Note: the PDK is modified. The flow below ran on IHP SG13G2 with a modified .lib file, in which the cells' delays, pin capacitances and power were randomly rescaled. The results are therefore not those of the original IHP SG13G2. The other PDK files (.lef, .gds, wire RC) are unchanged.

==> src/rtl/clk_div_ctrl.sv <==
// Even-ratio clock divider controller: glitch-free ratio reconfiguration and run/stop sequencing.
// Optional pulse counter output pcnt is built when CLK_DIV_CTRL_PCNT_EN is defined.
module clk_div_ctrl #(
    parameter int CNT_W    = 8,
    parameter int DEF_HALF = 4
) (
    input  logic             clk_in,
    input  logic             rst,
    input  logic             run_en,
    input  logic             cfg_valid,
    input  logic [CNT_W-1:0] cfg_half,
    output logic             cfg_ready,
    output logic             cfg_err,
    output logic             clk_out,
    output logic             tick_rise,
    output logic             busy,
`ifdef CLK_DIV_CTRL_PCNT_EN
    output logic [15:0]      pcnt,
`endif
    output logic [1:0]       dbg_state
);

    typedef enum logic [1:0] {
        IDLE = 2'd0,
        RUN  = 2'd1,
        STOP = 2'd2
    } state_t;

    localparam logic [CNT_W-1:0] ONE       = CNT_W'(1);
    localparam logic [CNT_W-1:0] DEF_HALF_V = CNT_W'(DEF_HALF);

    state_t           state_q, state_d;
    logic [CNT_W-1:0] cnt_q, cnt_d;
    logic [CNT_W-1:0] half_q, half_d;
    logic [CNT_W-1:0] pend_half_q, pend_half_d;
    logic             pend_q, pend_d;
    logic             clk_q, clk_d;
    logic             err_q, err_d;
    logic             tick_q, tick_d;
`ifdef CLK_DIV_CTRL_PCNT_EN
    logic [15:0]      pcnt_q, pcnt_d;
`endif

    logic accept;
    logic at_term;
    logic fall;
    logic rise;
    logic apply;

    // Config handshake: a transfer happens on an edge where cfg_valid & cfg_ready;
    // cfg_ready is low exactly while an accepted ratio waits for its apply point.
    always_comb begin
        accept  = cfg_valid & ~pend_q;
        at_term = (cnt_q == half_q - ONE);
        fall    = (state_q != IDLE) & at_term & clk_q;
        rise    = (state_q == RUN) & run_en & at_term & ~clk_q;
        apply   = pend_q & ((state_q == IDLE) | fall);
    end

    always_comb begin
        state_d     = state_q;
        cnt_d       = cnt_q;
        clk_d       = clk_q;
        half_d      = half_q;
        pend_half_d = pend_half_q;
        pend_d      = pend_q;
        err_d       = 1'b0;
        tick_d      = rise;

        case (state_q)
            IDLE: begin
                cnt_d = '0;
                clk_d = 1'b0;
                if (run_en) state_d = RUN;
            end
            RUN: begin
                if (!run_en && !clk_q) begin
                    // Truncating a low phase is safe; no rise is allowed to escape here.
                    state_d = IDLE;
                    cnt_d   = '0;
                    clk_d   = 1'b0;
                end else begin
                    if (at_term) begin
                        cnt_d = '0;
                        clk_d = ~clk_q;
                    end else begin
                        cnt_d = cnt_q + ONE;
                    end
                    if (!run_en) state_d = fall ? IDLE : STOP;
                end
            end
            STOP: begin
                if (at_term) begin
                    cnt_d = '0;
                    clk_d = ~clk_q;
                end else begin
                    cnt_d = cnt_q + ONE;
                end
                if (fall) state_d = IDLE;
            end
            default: begin
                state_d = IDLE;
                cnt_d   = '0;
                clk_d   = 1'b0;
            end
        endcase

        if (accept) begin
            if (cfg_half != '0) begin
                pend_half_d = cfg_half;
                pend_d      = 1'b1;
            end else begin
                err_d = 1'b1;
            end
        end

        // A config accepted on this edge has pend_q=0, so it can only apply at a later boundary.
        if (apply) begin
            half_d = pend_half_q;
            pend_d = 1'b0;
        end
    end

`ifdef CLK_DIV_CTRL_PCNT_EN
    always_comb begin
        pcnt_d = pcnt_q;
        if (apply) begin
            pcnt_d = '0;
        end else if (fall) begin
            pcnt_d = pcnt_q + 16'd1;
        end
    end

    always_ff @(posedge clk_in) begin
        if (rst) begin
            pcnt_q <= '0;
        end else begin
            pcnt_q <= pcnt_d;
        end
    end

    assign pcnt = pcnt_q;
`endif

    always_ff @(posedge clk_in) begin
        if (rst) begin
            state_q     <= IDLE;
            cnt_q       <= '0;
            half_q      <= DEF_HALF_V;
            pend_half_q <= '0;
            pend_q      <= 1'b0;
            clk_q       <= 1'b0;
            err_q       <= 1'b0;
            tick_q      <= 1'b0;
        end else begin
            state_q     <= state_d;
            cnt_q       <= cnt_d;
            half_q      <= half_d;
            pend_half_q <= pend_half_d;
            pend_q      <= pend_d;
            clk_q       <= clk_d;
            err_q       <= err_d;
            tick_q      <= tick_d;
        end
    end

    assign cfg_ready = ~pend_q;
    assign cfg_err   = err_q;
    assign clk_out   = clk_q;
    assign tick_rise = tick_q;
    assign busy      = (state_q != IDLE);
    assign dbg_state = state_q;

endmodule

==> config.mk <==
export PLATFORM = ihp-sg13g2
export DESIGN_NAME = clk_div_ctrl
export DESIGN_NICKNAME = d
export VERILOG_FILES = /design/src/rtl/clk_div_ctrl.sv
export SDC_FILE = /design/constraint.sdc
export NUM_CORES = 1
export LEC_CHECK = 0
export BUFFER_PORTS_ARGS = -buffer_cell sg13g2_buf_4
export CORE_UTILIZATION = 55
export CTS_CLUSTER_DIAMETER = 50
export DETAILED_ROUTE_END_ITERATION = 7
export GPL_TIMING_DRIVEN = 0
export LIB_FILES = /design/modified/sg13g2_stdcell_typ_1p20V_25C.lib
export PLACE_DENSITY = 0.87
export SKIP_LAST_GASP = 1
export SLEW_MARGIN = 10
export SYNTH_ARGS = -nofsm -noshare
export SYNTH_HDL_FRONTEND = slang
export SYNTH_SLANG_ARGS = --single-unit
==> constraint.sdc <==
create_clock -name clk_in -period 2.69 [get_ports clk_in]
set_input_delay 0.807 -clock clk_in [delete_from_list [all_inputs] [get_ports clk_in]]
set_output_delay 0.807 -clock clk_in [all_outputs]
set_load 0.01 [all_outputs]
==> ihp-sg13g2_excerpts/config.mk <==
# From ihp-sg13g2/config.mk (excerpt)
# The design's config.mk overrides what is set with ?=.
export DONT_USE_CELLS += \
sg13g2_lgcp_1 \
sg13g2_sighold \
sg13g2_slgcp_1 \
sg13g2_dfrbp_2
export CORE_MARGIN ?= 17.5
export PLACE_DENSITY ?= 0.65
export MIN_ROUTING_LAYER    ?= Metal2
export MAX_ROUTING_LAYER    ?= Metal5
==> ihp-sg13g2_excerpts/tech.lef <==
# From ihp-sg13g2/lef/sg13g2_tech.lef (excerpt)
LAYER Metal2
  TYPE ROUTING ;
  DIRECTION VERTICAL ;
  PITCH 0.48 ;
  WIDTH 0.20 ;
END Metal2
LAYER Metal3
  TYPE ROUTING ;
  DIRECTION HORIZONTAL ;
  PITCH 0.42 ;
  WIDTH 0.20 ;
END Metal3
LAYER Metal4
  TYPE ROUTING ;
  DIRECTION VERTICAL ;
  PITCH 0.48 ;
  WIDTH 0.20 ;
END Metal4
LAYER Metal5
  TYPE ROUTING ;
  DIRECTION HORIZONTAL ;
  PITCH 0.42 ;
  WIDTH 0.20 ;
END Metal5
# From ihp-sg13g2/lef/sg13g2_stdcell.lef (excerpt)
SITE CoreSite
  CLASS CORE ;
  SIZE 0.48 BY 3.78 ;
END CoreSite
==> ihp-sg13g2_excerpts/setRC.tcl <==
# From ihp-sg13g2/setRC.tcl (excerpt)
# Resistance in kohm and capacitance in pF, per um of wire. Final timing uses extracted values instead.
set_layer_rc -layer Metal2 -resistance 2.53519E-03 -capacitance 1.69121E-04
set_layer_rc -layer Metal3 -resistance 1.54329E-03 -capacitance 1.82832E-04
set_layer_rc -layer Metal4 -resistance 6.31424E-04 -capacitance 1.66454E-04
set_layer_rc -layer Metal5 -resistance 6.84051E-04 -capacitance 8.57431E-05
set_wire_rc -signal -resistance 2.07259E-03 -capacitance 1.73072E-04
set_wire_rc -clock -resistance 2.48603E-03 -capacitance 1.44812E-04
==> ihp-sg13g2_excerpts/modified/cells.lib <==
/* modified .lib (not the original values) */
/* An excerpt, not the whole library; the values are the modified ones that the flow read. Cells:
   for some kinds of gate, the type with the most instances after synthesis. Some cells of the worst
   setup path after synthesis are included. Some of that path's arcs have their delay table, with
   only the index points near the path's slews and loads. Where several tables fit an arc's edges,
   the slowest sets its delay; tables that set no delay on this path are left out. Further tables
   are examples, with their first few index points only. Other cells, attributes and tables are
   omitted. */
/* /design/modified/sg13g2_stdcell_typ_1p20V_25C.lib (modified) */
library (sg13g2_stdcell_typ_1p20V_25C) {
  delay_model : table_lookup;
  capacitive_load_unit (1,pf);
  leakage_power_unit : "1pW";
  time_unit : "1ns";
  voltage_unit : "1V";
  input_threshold_pct_fall : 50;
  input_threshold_pct_rise : 50;
  nom_voltage : 1.2;
  output_threshold_pct_fall : 50;
  output_threshold_pct_rise : 50;
  slew_lower_threshold_pct_fall : 20;
  slew_lower_threshold_pct_rise : 20;
  slew_upper_threshold_pct_fall : 80;
  slew_upper_threshold_pct_rise : 80;
  power_lut_template (POWER_7x7ds1) {
    variable_1 : input_transition_time;
    variable_2 : total_output_net_capacitance;
  }
  lu_table_template (TIMING_DELAY_7x7ds1) {
    variable_1 : input_net_transition;
    variable_2 : total_output_net_capacitance;
  }
  power_lut_template (passive_POWER_7x1ds1) {
    variable_1 : input_transition_time;
  }
  cell (sg13g2_a21oi_1) {
    area : 9.072;
    cell_leakage_power : 54.949;
    pin (Y) {
      direction : "output";
      function : "!((A1*A2)+B1)";
    }
    pin (A1) {
      direction : "input";
      capacitance : 0.00418935;
    }
    pin (A2) {
      direction : "input";
      capacitance : 0.00423879;
    }
    pin (B1) {
      direction : "input";
      capacitance : 0.00400082;
    }
  }
  cell (sg13g2_a22oi_1) {
    area : 10.8486;
    pin (Y) {
      direction : "output";
      function : "!((A1*A2)+(B1*B2))";
      timing () {
        related_pin : "B1";
        timing_sense : negative_unate;
        timing_type : combinational;
        when : "(A1 * !A2)";
        cell_rise (TIMING_DELAY_7x7ds1) {
          index_1 ("0.0966, 0.174");
          index_2 ("0.001, 0.0234");
          values ( \
            "0.0902214, 0.231984", \
            "0.111707, 0.267423" \
          );
        }
      }
    }
    pin (A1) {
      direction : "input";
      capacitance : 0.00431402;
    }
    pin (A2) {
      direction : "input";
      capacitance : 0.00430301;
    }
    pin (B1) {
      direction : "input";
      capacitance : 0.00422264;
    }
    pin (B2) {
      direction : "input";
      capacitance : 0.00419139;
    }
  }
  cell (sg13g2_and2_1) {
    area : 9.072;
    cell_leakage_power : 127.977;
    pin (X) {
      direction : "output";
      function : "(A*B)";
      timing () {
        related_pin : "B";
        timing_sense : positive_unate;
        timing_type : combinational;
        cell_rise (TIMING_DELAY_7x7ds1) {
          index_1 ("0.174, 0.3294");
          index_2 ("0.001, 0.0234, 0.039");
          values ( \
            "0.136375, 0.214996, 0.263506", \
            "0.170123, 0.251546, 0.29997" \
          );
        }
      }
    }
    pin (A) {
      direction : "input";
      capacitance : 0.00251713;
    }
    pin (B) {
      direction : "input";
      capacitance : 0.00251076;
    }
  }
  cell (sg13g2_buf_1) {
    area : 7.2576;
    cell_leakage_power : 69.4997;
    pin (X) {
      direction : "output";
      function : "A";
      timing () {
        related_pin : "A";
        timing_sense : positive_unate;
        timing_type : combinational;
        cell_rise (TIMING_DELAY_7x7ds1) {
          index_1 ("0.0186, 0.0966, 0.174");
          index_2 ("0.001, 0.0234");
          values ( \
            "0.055665, 0.129153", \
            "0.0929312, 0.167135", \
            "0.116243, 0.191272" \
          );
        }
      }
    }
    pin (A) {
      direction : "input";
      capacitance : 0.00305558;
    }
  }
  cell (sg13g2_dfrbpq_1) {
    area : 48.9888;
    cell_leakage_power : 449.254;
    pin (Q) {
      direction : "output";
      function : "IQ";
      timing () {
        related_pin : "CLK";
        timing_sense : non_unate;
        timing_type : rising_edge;
        cell_rise (TIMING_DELAY_7x7ds1) {
          index_1 ("0.0186, 0.0966");
          index_2 ("0.001, 0.0234");
          values ( \
            "0.178196, 0.252574", \
            "0.221027, 0.29606" \
          );
        }
      }
    }
    pin (CLK) {
      direction : "input";
      capacitance : 0.00285277;
      internal_power () {
        rise_power (passive_POWER_7x1ds1) {
          index_1 ("0.0186, 0.0966");
          values ( \
            "0.0125934, 0.012153" \
          );
        }
      }
    }
    pin (D) {
      direction : "input";
      capacitance : 0.00146221;
    }
    pin (RESET_B) {
      direction : "input";
      capacitance : 0.00523926;
    }
    ff (IQ,IQN) {
      clear : "RESET_B'";
      clocked_on : "CLK";
      next_state : "D";
    }
  }
  cell (sg13g2_inv_1) {
    area : 5.4432;
    cell_leakage_power : 61.7431;
    pin (Y) {
      direction : "output";
      function : "!(A)";
      timing () {
        related_pin : "A";
        timing_sense : negative_unate;
        timing_type : combinational;
        cell_fall (TIMING_DELAY_7x7ds1) {
          index_1 ("0.0186, 0.0966");
          index_2 ("0.001, 0.0234, 0.039");
          values ( \
            "0.0182931, 0.0663763, 0.0980794", \
            "0.0365095, 0.108422, 0.143043" \
          );
        }
      }
    }
    pin (A) {
      direction : "input";
      capacitance : 0.00395708;
    }
  }
  cell (sg13g2_mux2_1) {
    area : 18.144;
    cell_leakage_power : 140.413;
    pin (X) {
      direction : "output";
      function : "(!S*A0)+(S*A1)";
      timing () {
        related_pin : "A0";
        timing_sense : positive_unate;
        timing_type : combinational;
        cell_rise (TIMING_DELAY_7x7ds1) {
          index_1 ("0.0186, 0.0966, 0.174");
          index_2 ("0.001, 0.0234, 0.039");
          values ( \
            "0.0660981, 0.125182, 0.16232", \
            "0.0958103, 0.155173, 0.192392", \
            "0.116029, 0.176139, 0.213477" \
          );
        }
      }
    }
    pin (A0) {
      direction : "input";
      capacitance : 0.00378155;
    }
    pin (A1) {
      direction : "input";
      capacitance : 0.00392307;
    }
    pin (S) {
      direction : "input";
      capacitance : 0.00686842;
    }
  }
  cell (sg13g2_nand2_1) {
    area : 7.2576;
    cell_leakage_power : 47.9349;
    pin (Y) {
      direction : "output";
      function : "!(A*B)";
      timing () {
        related_pin : "A";
        timing_sense : negative_unate;
        timing_type : combinational;
        cell_rise (TIMING_DELAY_7x7ds1) {
          index_1 ("0.0186, 0.0966, 0.174");
          index_2 ("0.001, 0.0234, 0.039");
          values ( \
            "0.0181744, 0.0694882, 0.104077", \
            "0.0349645, 0.10361, 0.139433", \
            "0.0433434, 0.130646, 0.170747" \
          );
        }
      }
      internal_power () {
        related_pin : "B";
        rise_power (POWER_7x7ds1) {
          index_1 ("0.0186, 0.0966");
          index_2 ("0.001, 0.0234, 0.039");
          values ( \
            "0.00120843, 0.00129983, 0.00128454", \
            "0.00111393, 0.0012155, 0.00121872" \
          );
        }
      }
    }
    pin (A) {
      direction : "input";
      capacitance : 0.00401144;
    }
    pin (B) {
      direction : "input";
      capacitance : 0.00413959;
    }
  }
  cell (sg13g2_nor2_1) {
    area : 7.2576;
    cell_leakage_power : 87.8989;
    pin (Y) {
      direction : "output";
      function : "!(A+B)";
      timing () {
        related_pin : "B";
        timing_sense : negative_unate;
        timing_type : combinational;
        cell_rise (TIMING_DELAY_7x7ds1) {
          index_1 ("0.0186, 0.0966, 0.174");
          index_2 ("0.001, 0.0234, 0.039, 0.0648");
          values ( \
            "0.0318993, 0.151096, 0.232179, 0.365565", \
            "0.0524865, 0.182869, 0.264043, 0.397942", \
            "0.0636068, 0.212804, 0.295136, 0.428972" \
          );
        }
        cell_fall (TIMING_DELAY_7x7ds1) {
          index_1 ("0.0186, 0.0966");
          index_2 ("0.001, 0.0234, 0.039");
          values ( \
            "0.0197448, 0.0663665, 0.0973899", \
            "0.0388768, 0.107803, 0.141472" \
          );
        }
      }
      internal_power () {
        related_pin : "B";
        rise_power (POWER_7x7ds1) {
          index_1 ("0.0186, 0.0966");
          index_2 ("0.001, 0.0234");
          values ( \
            "0.0015888, 0.00188597", \
            "0.00152947, 0.00170581" \
          );
        }
      }
    }
    pin (A) {
      direction : "input";
      capacitance : 0.00304068;
    }
    pin (B) {
      direction : "input";
      capacitance : 0.00291906;
    }
  }
  cell (sg13g2_o21ai_1) {
    area : 9.072;
    cell_leakage_power : 67.1192;
    pin (Y) {
      direction : "output";
      function : "!((A1+A2)*B1)";
      timing () {
        related_pin : "A1";
        timing_sense : negative_unate;
        timing_type : combinational;
        cell_rise (TIMING_DELAY_7x7ds1) {
          index_1 ("0.0186, 0.0966");
          index_2 ("0.001, 0.0234, 0.039");
          values ( \
            "0.0614942, 0.205737, 0.304505", \
            "0.0877204, 0.235549, 0.334578" \
          );
        }
      }
    }
    pin (A1) {
      direction : "input";
      capacitance : 0.00482132;
    }
    pin (A2) {
      direction : "input";
      capacitance : 0.00477706;
    }
    pin (B1) {
      direction : "input";
      capacitance : 0.00458977;
    }
  }
  cell (sg13g2_or4_1) {
    area : 14.5152;
    cell_leakage_power : 75.7065;
    pin (X) {
      direction : "output";
      function : "(A+B+C+D)";
      timing () {
        related_pin : "A";
        timing_sense : positive_unate;
        timing_type : combinational;
        cell_rise (TIMING_DELAY_7x7ds1) {
          index_1 ("0.0186, 0.0966");
          index_2 ("0.001, 0.0234, 0.039");
          values ( \
            "0.0560665, 0.113869, 0.150542", \
            "0.0918229, 0.149498, 0.186184" \
          );
        }
      }
    }
    pin (A) {
      direction : "input";
      capacitance : 0.00341596;
    }
    pin (B) {
      direction : "input";
      capacitance : 0.00329624;
    }
    pin (C) {
      direction : "input";
      capacitance : 0.00325299;
    }
    pin (D) {
      direction : "input";
      capacitance : 0.00314462;
    }
  }
  cell (sg13g2_tiehi) {
    area : 7.2576;
    cell_leakage_power : 55.1628;
    pin (L_HI) {
      direction : "output";
      function : "1";
    }
  }
  cell (sg13g2_xor2_1) {
    area : 14.5152;
    cell_leakage_power : 195.906;
    pin (X) {
      direction : "output";
      function : "(A^B)";
      timing () {
        related_pin : "A";
        timing_sense : non_unate;
        timing_type : combinational;
        cell_rise (TIMING_DELAY_7x7ds1) {
          index_1 ("0.0186, 0.0966, 0.174");
          index_2 ("0.001, 0.0234, 0.039");
          values ( \
            "0.0687097, 0.22308, 0.328809", \
            "0.102187, 0.261807, 0.36788", \
            "0.122674, 0.294407, 0.401367" \
          );
        }
      }
    }
    pin (A) {
      direction : "input";
      capacitance : 0.00689432;
    }
    pin (B) {
      direction : "input";
      capacitance : 0.00616273;
    }
  }
}
# results with the modified .lib
==> The excerpt's cells in the synthesized netlist <==
{ "synth_cell_usage": {"columns": ["cell", "count", "area_um2"], "rows": [
  ["dfrbpq_1", 30, 1469.7],
  ["nand2_1", 22, 159.7],
  ["nor2_1", 19, 137.9],
  ["inv_1", 12, 65.3],
  ["a21oi_1", 11, 99.8],
  ["and2_1", 8, 72.6],
  ["xor2_1", 7, 101.6],
  ["mux2_1", 3, 54.4],
  ["o21ai_1", 3, 27.2],
  ["a22oi_1", 2, 21.7],
  ["buf_1", 2, 14.5],
  ["or4_1", 1, 14.5],
  ["tiehi", 1, 7.3],
  ["other types (16)", 47, 551.6],
  ["all cells", 168, 2797.7]
]} }

==> Slew, load and delay along the worst setup path after synthesis <==
Ideal clock, no wire load.
{ "synth_path_start": {"path_type": "input -> register", "input_arrival_ns": 0.8070} }
{ "synth_arcs": {"columns": ["cell", "arc", "edge_in_out", "input_slew_ns", "load_pF", "cell_delay_ns", "t_out_ns"], "rows": [
  ["inv_1", "A->Y", "rise->fall", 0.0000, 0.0058, 0.0230, 0.8300],
  ["nor2_1", "B->Y", "fall->rise", 0.0191, 0.0371, 0.2223, 1.0524],
  ["and2_1", "B->X", "rise->rise", 0.2854, 0.0081, 0.1862, 1.2386],
  ["inv_1", "A->Y", "rise->fall", 0.0579, 0.0319, 0.1056, 1.3442],
  ["a22oi_1", "B1->Y", "fall->rise", 0.0975, 0.0030, 0.1031, 1.4473],
  ["nor2_1", "B->Y", "rise->fall", 0.0785, 0.0015, 0.0358, 1.4831]
]} }
{ "synth_capture": {"arrival_ns": 1.4831, "required_time_ns": 2.5475, "slack_ns": 1.0644} }

# results with the modified .lib
==> impl_results.md <==
* Hold Crit Start: pend_half_q[1]$_SDFFE_PP0P_
* Status: complete, no violations
* CP startpoint kind: flop
* Actual slew at the worst max-slew pin at 0.367 ns
* Maximum fanout along the worst path at 7
* Sequential fraction of the synthesis area at 0.525
* Top-area cell type share of the netlist area at 0.525
* Final estimated routing congestion in global placement at 0.511
* Cell Area, Synth at 2800 um2
* Number of buffers inserted during clock tree synthesis at 9
* Core area at 4830 um2
* Peak Freq at 585 MHz
* Remaining Overflow, GRT at 0
* Row Count at 18
* Worst clock skew at 0.00615 ns
* Setup Total Neg Slack at 0 ns
* Final number of max-transition violations at 0
* Power per Cell Area at 283 nW/um2
* Area overhead of the layout relative to synthesis at 22.6%
* Overall routed net length at 4.52 mm
* Netlist cell types at 29
* Number of failing setup endpoints in the final timing report at 0
* Number of instances on the worst hold path at 2
* Routed via count at 1,261
* Input/output buffers at 18
* Die outline height at 106 um
* Number of hold violations in the final report at 0
* Worst R2R End: half_q[5]$_SDFFE_PP0P_
* Path type of the worst min-delay path: reg -> reg
* Drt wl/cell at 19.8 um
* Count of warnings emitted by yosys at 1
* Maxcap violations at 0
* Total clock sinks at 30
* Remaining design rule violation count at 0
* Synthesized instance count at 168
* Slew margin rel. at 0.854
* Overall die area at 11,300 um2
* Final HPWL DP at 3.73 mm
* Count of nets left with antenna violations after detail routing at 0
* TritonCTS clock tree: done
* Starting density of the core at 0.579
* Count of filler cells inserted in the layout at 241
* Count of state elements after synthesis at 30
* Worst Hold End: half_q[1]$_SDFFE_PP0P_
* Vias in the first global route at 1,278
* Nets at 240
* Clk root buf: sg13g2_buf_4
* Resized cells post-CTS at 0
* Critical Path End Type: flop
* Pins over their fanout limit at 0
* Overall power at 972 uW
* P_leak at 91.3 nW
* Data required time at the worst endpoint at 2.82 ns
* Number of H-tree branching levels at 3
* Clock slew at reported path FFs at 0.04 ns
* Setup repair after global routing missed its margin: false
* Hold_buf cts at 0
* Endpoint arrival time on the critical path at 1.84 ns
* Starting DRC count in detailed routing at 125
* Share of final-layout standard cells stronger than drive strength 1 at 0.145
* Largest net degree at the start of global routing at 9
* Fraction of the cycle the final worst path needs at 0.636
* Most area-consuming cells after synthesis: sg13g2_dfrbpq_1 53%, sg13g2_nand2_1 5.7%, sg13g2_nor2_1 4.9%, sg13g2_xor2_1 3.6%, sg13g2_a21oi_1 3.6%
* Horiz. Die Dim at 106 um
* Average cell area after synthesis at 16.7 um2
* Worst setup path class: reg -> reg
* Global-route wire length before repair at 7.75 mm
* Count of inserted tapcells at 0
* Depth of the worst register-to-register path at 7
* TritonRoute pass-1 iters at 4
* Number of top-level pins at 19
* Min Clock Period, post-route at 1.71 ns
* Number of post-CTS setup repair buffers at 0
* Diodes inserted at 0
* Reg-to-Reg Start: half_q[1]$_SDFFE_PP0P_
* Leading area contributor after synthesis: sg13g2_dfrbpq_1
* Antenna violations before repair at 0
* Max clock buf depth at 2
* Vias per Instance at 5.53
* Clock latency on the worst-skew pair at 0.26 ns
* Worst hold slack after final layout at 0.334 ns
* Total routing usage reported by global routing at 0.0643
* Worst R2R Setup Slack at 0.98 ns
* Max VDD drop at 0.00177 V
-- routing by layer --
metal   vias up  wire [um]  part of all wire  track usage
Metal1      676          -                 -            -
Metal2      540       2650              0.59        0.180
Metal3       45       1650              0.37       0.0884
Metal4        0        219             0.048            0
Metal5        -          0                 0            0
-- synthesized netlist by cell type, drive strengths merged --
| library cell | number |
|---|---|
| a21o | 6 |
| a21oi | 13 |
| a221oi | 1 |
| a22oi | 2 |
| and2 | 8 |
| and4 | 1 |
| buf | 2 |
| dfrbpq | 30 |
| inv | 12 |
| mux2 | 3 |
| nand2 | 22 |
| nand2b | 7 |
| nand3 | 2 |
| nand3b | 1 |
| nand4 | 1 |
| nor2 | 19 |
| nor2b | 4 |
| nor3 | 5 |
| nor4 | 10 |
| o21ai | 3 |
| or2 | 1 |
| or3 | 1 |
| or4 | 1 |
| tiehi | 1 |
| xnor2 | 5 |
| xor2 | 7 |
-- worst max path at each step --
stage                                 from  slack (ns)                           to  cells past startpoint
floorplan                        cfg_valid        1.06  pend_half_q[3]$_SDFFE_PP0P_                      6
finish              half_q[1]$_SDFFE_PP0P_        0.98       half_q[5]$_SDFFE_PP0P_                      7
detailed placement               cfg_valid        0.82  pend_half_q[3]$_SDFFE_PP0P_                      8
global placement                 cfg_valid        0.90  pend_half_q[3]$_SDFFE_PP0P_                      7
global route        half_q[1]$_SDFFE_PP0P_        0.86       half_q[3]$_SDFFE_PP0P_                      7
CTS                 half_q[1]$_SDFFE_PP0P_        0.99       half_q[5]$_SDFFE_PP0P_                      7
-- final cells by class --
class	count	area, um2	share of cell area
plain buffers	2	14.5	0.00423
inverters	12	65.3	0.0190
repair buffers	20	276	0.0804
multi-input cells	123	1240	0.362
tie cells	30	218	0.0635
clock buffers	11	145	0.0423
flip-flops and latches	30	1470	0.429
-- critical path, stage by stage, from the launching register on --
cell	delay [ns]
sg13g2_dfrbpq_1	0.29
sg13g2_or4_1	0.21
sg13g2_nor4_1	0.16
sg13g2_a221oi_1	0.10
sg13g2_nor4_2	0.35
sg13g2_a21oi_2	0.18
sg13g2_nor2b_2	0.14
sg13g2_a21o_1	0.14
-- registers in the layout, indices dropped and copies added (netlist names) --
signal / cells
tick_rise: 1
cfg_err: 1
half_q: 8
clk_out: 1
pend_q: 1
cnt_q: 8
dbg_state: 2
pend_half_q: 8
-- cell usage in the layout (no fill, tap or decap) --
cell type         n
sg13g2_nand2_1   22
sg13g2_inv_1     12
sg13g2_a21o_1     6
sg13g2_tiehi     30
sg13g2_nand2b_1   7
sg13g2_or2_2      1
sg13g2_o21ai_1    3
sg13g2_a221oi_1   1
sg13g2_or3_1      1
sg13g2_a21oi_2    2
sg13g2_nor2_1    19
sg13g2_xor2_1     7
sg13g2_nor2b_1    3
sg13g2_or4_1      1
sg13g2_nand3_1    2
sg13g2_nand3b_1   1
sg13g2_a22oi_1    2
sg13g2_buf_1      6
sg13g2_nand4_1    1
sg13g2_buf_4     27
sg13g2_a21oi_1   11
sg13g2_nor4_1     8
sg13g2_and2_1     8
sg13g2_mux2_1     3
sg13g2_xnor2_1    5
sg13g2_nor3_1     5
sg13g2_and4_1     1
sg13g2_nor4_2     2
sg13g2_nor2b_2    1
sg13g2_dfrbpq_1  30
-- metrics by stage --
stage / util / cells / area (um2) / setup slack [ns]
floorplan: - / 197 / 3010 / 1.06
global placement: 0.676 / 215 / 3270 / 0.901
detailed placement: 0.679 / 217 / 3280 / 0.824
CTS: 0.709 / 228 / 3430 / 0.993
global route: 0.709 / 228 / 3430 / 0.861
finish: 0.709 / 228 / 3430 / 0.980
-- kinds of logic after synthesis --
logic type,synth area share
simple gates,0.266
flops,0.525
compound gates,0.0960
buf+inv,0.0285
xor+xnor,0.0623
mux,0.0195
other cells,0.00259
-- power breakdown --
part           switching, mW  internal, mW
registers            0.00900         0.704
logic                 0.0366        0.0194
clock network          0.110        0.0936
total                  0.155         0.817
Note: power is estimated with default switching activity, not from simulation.
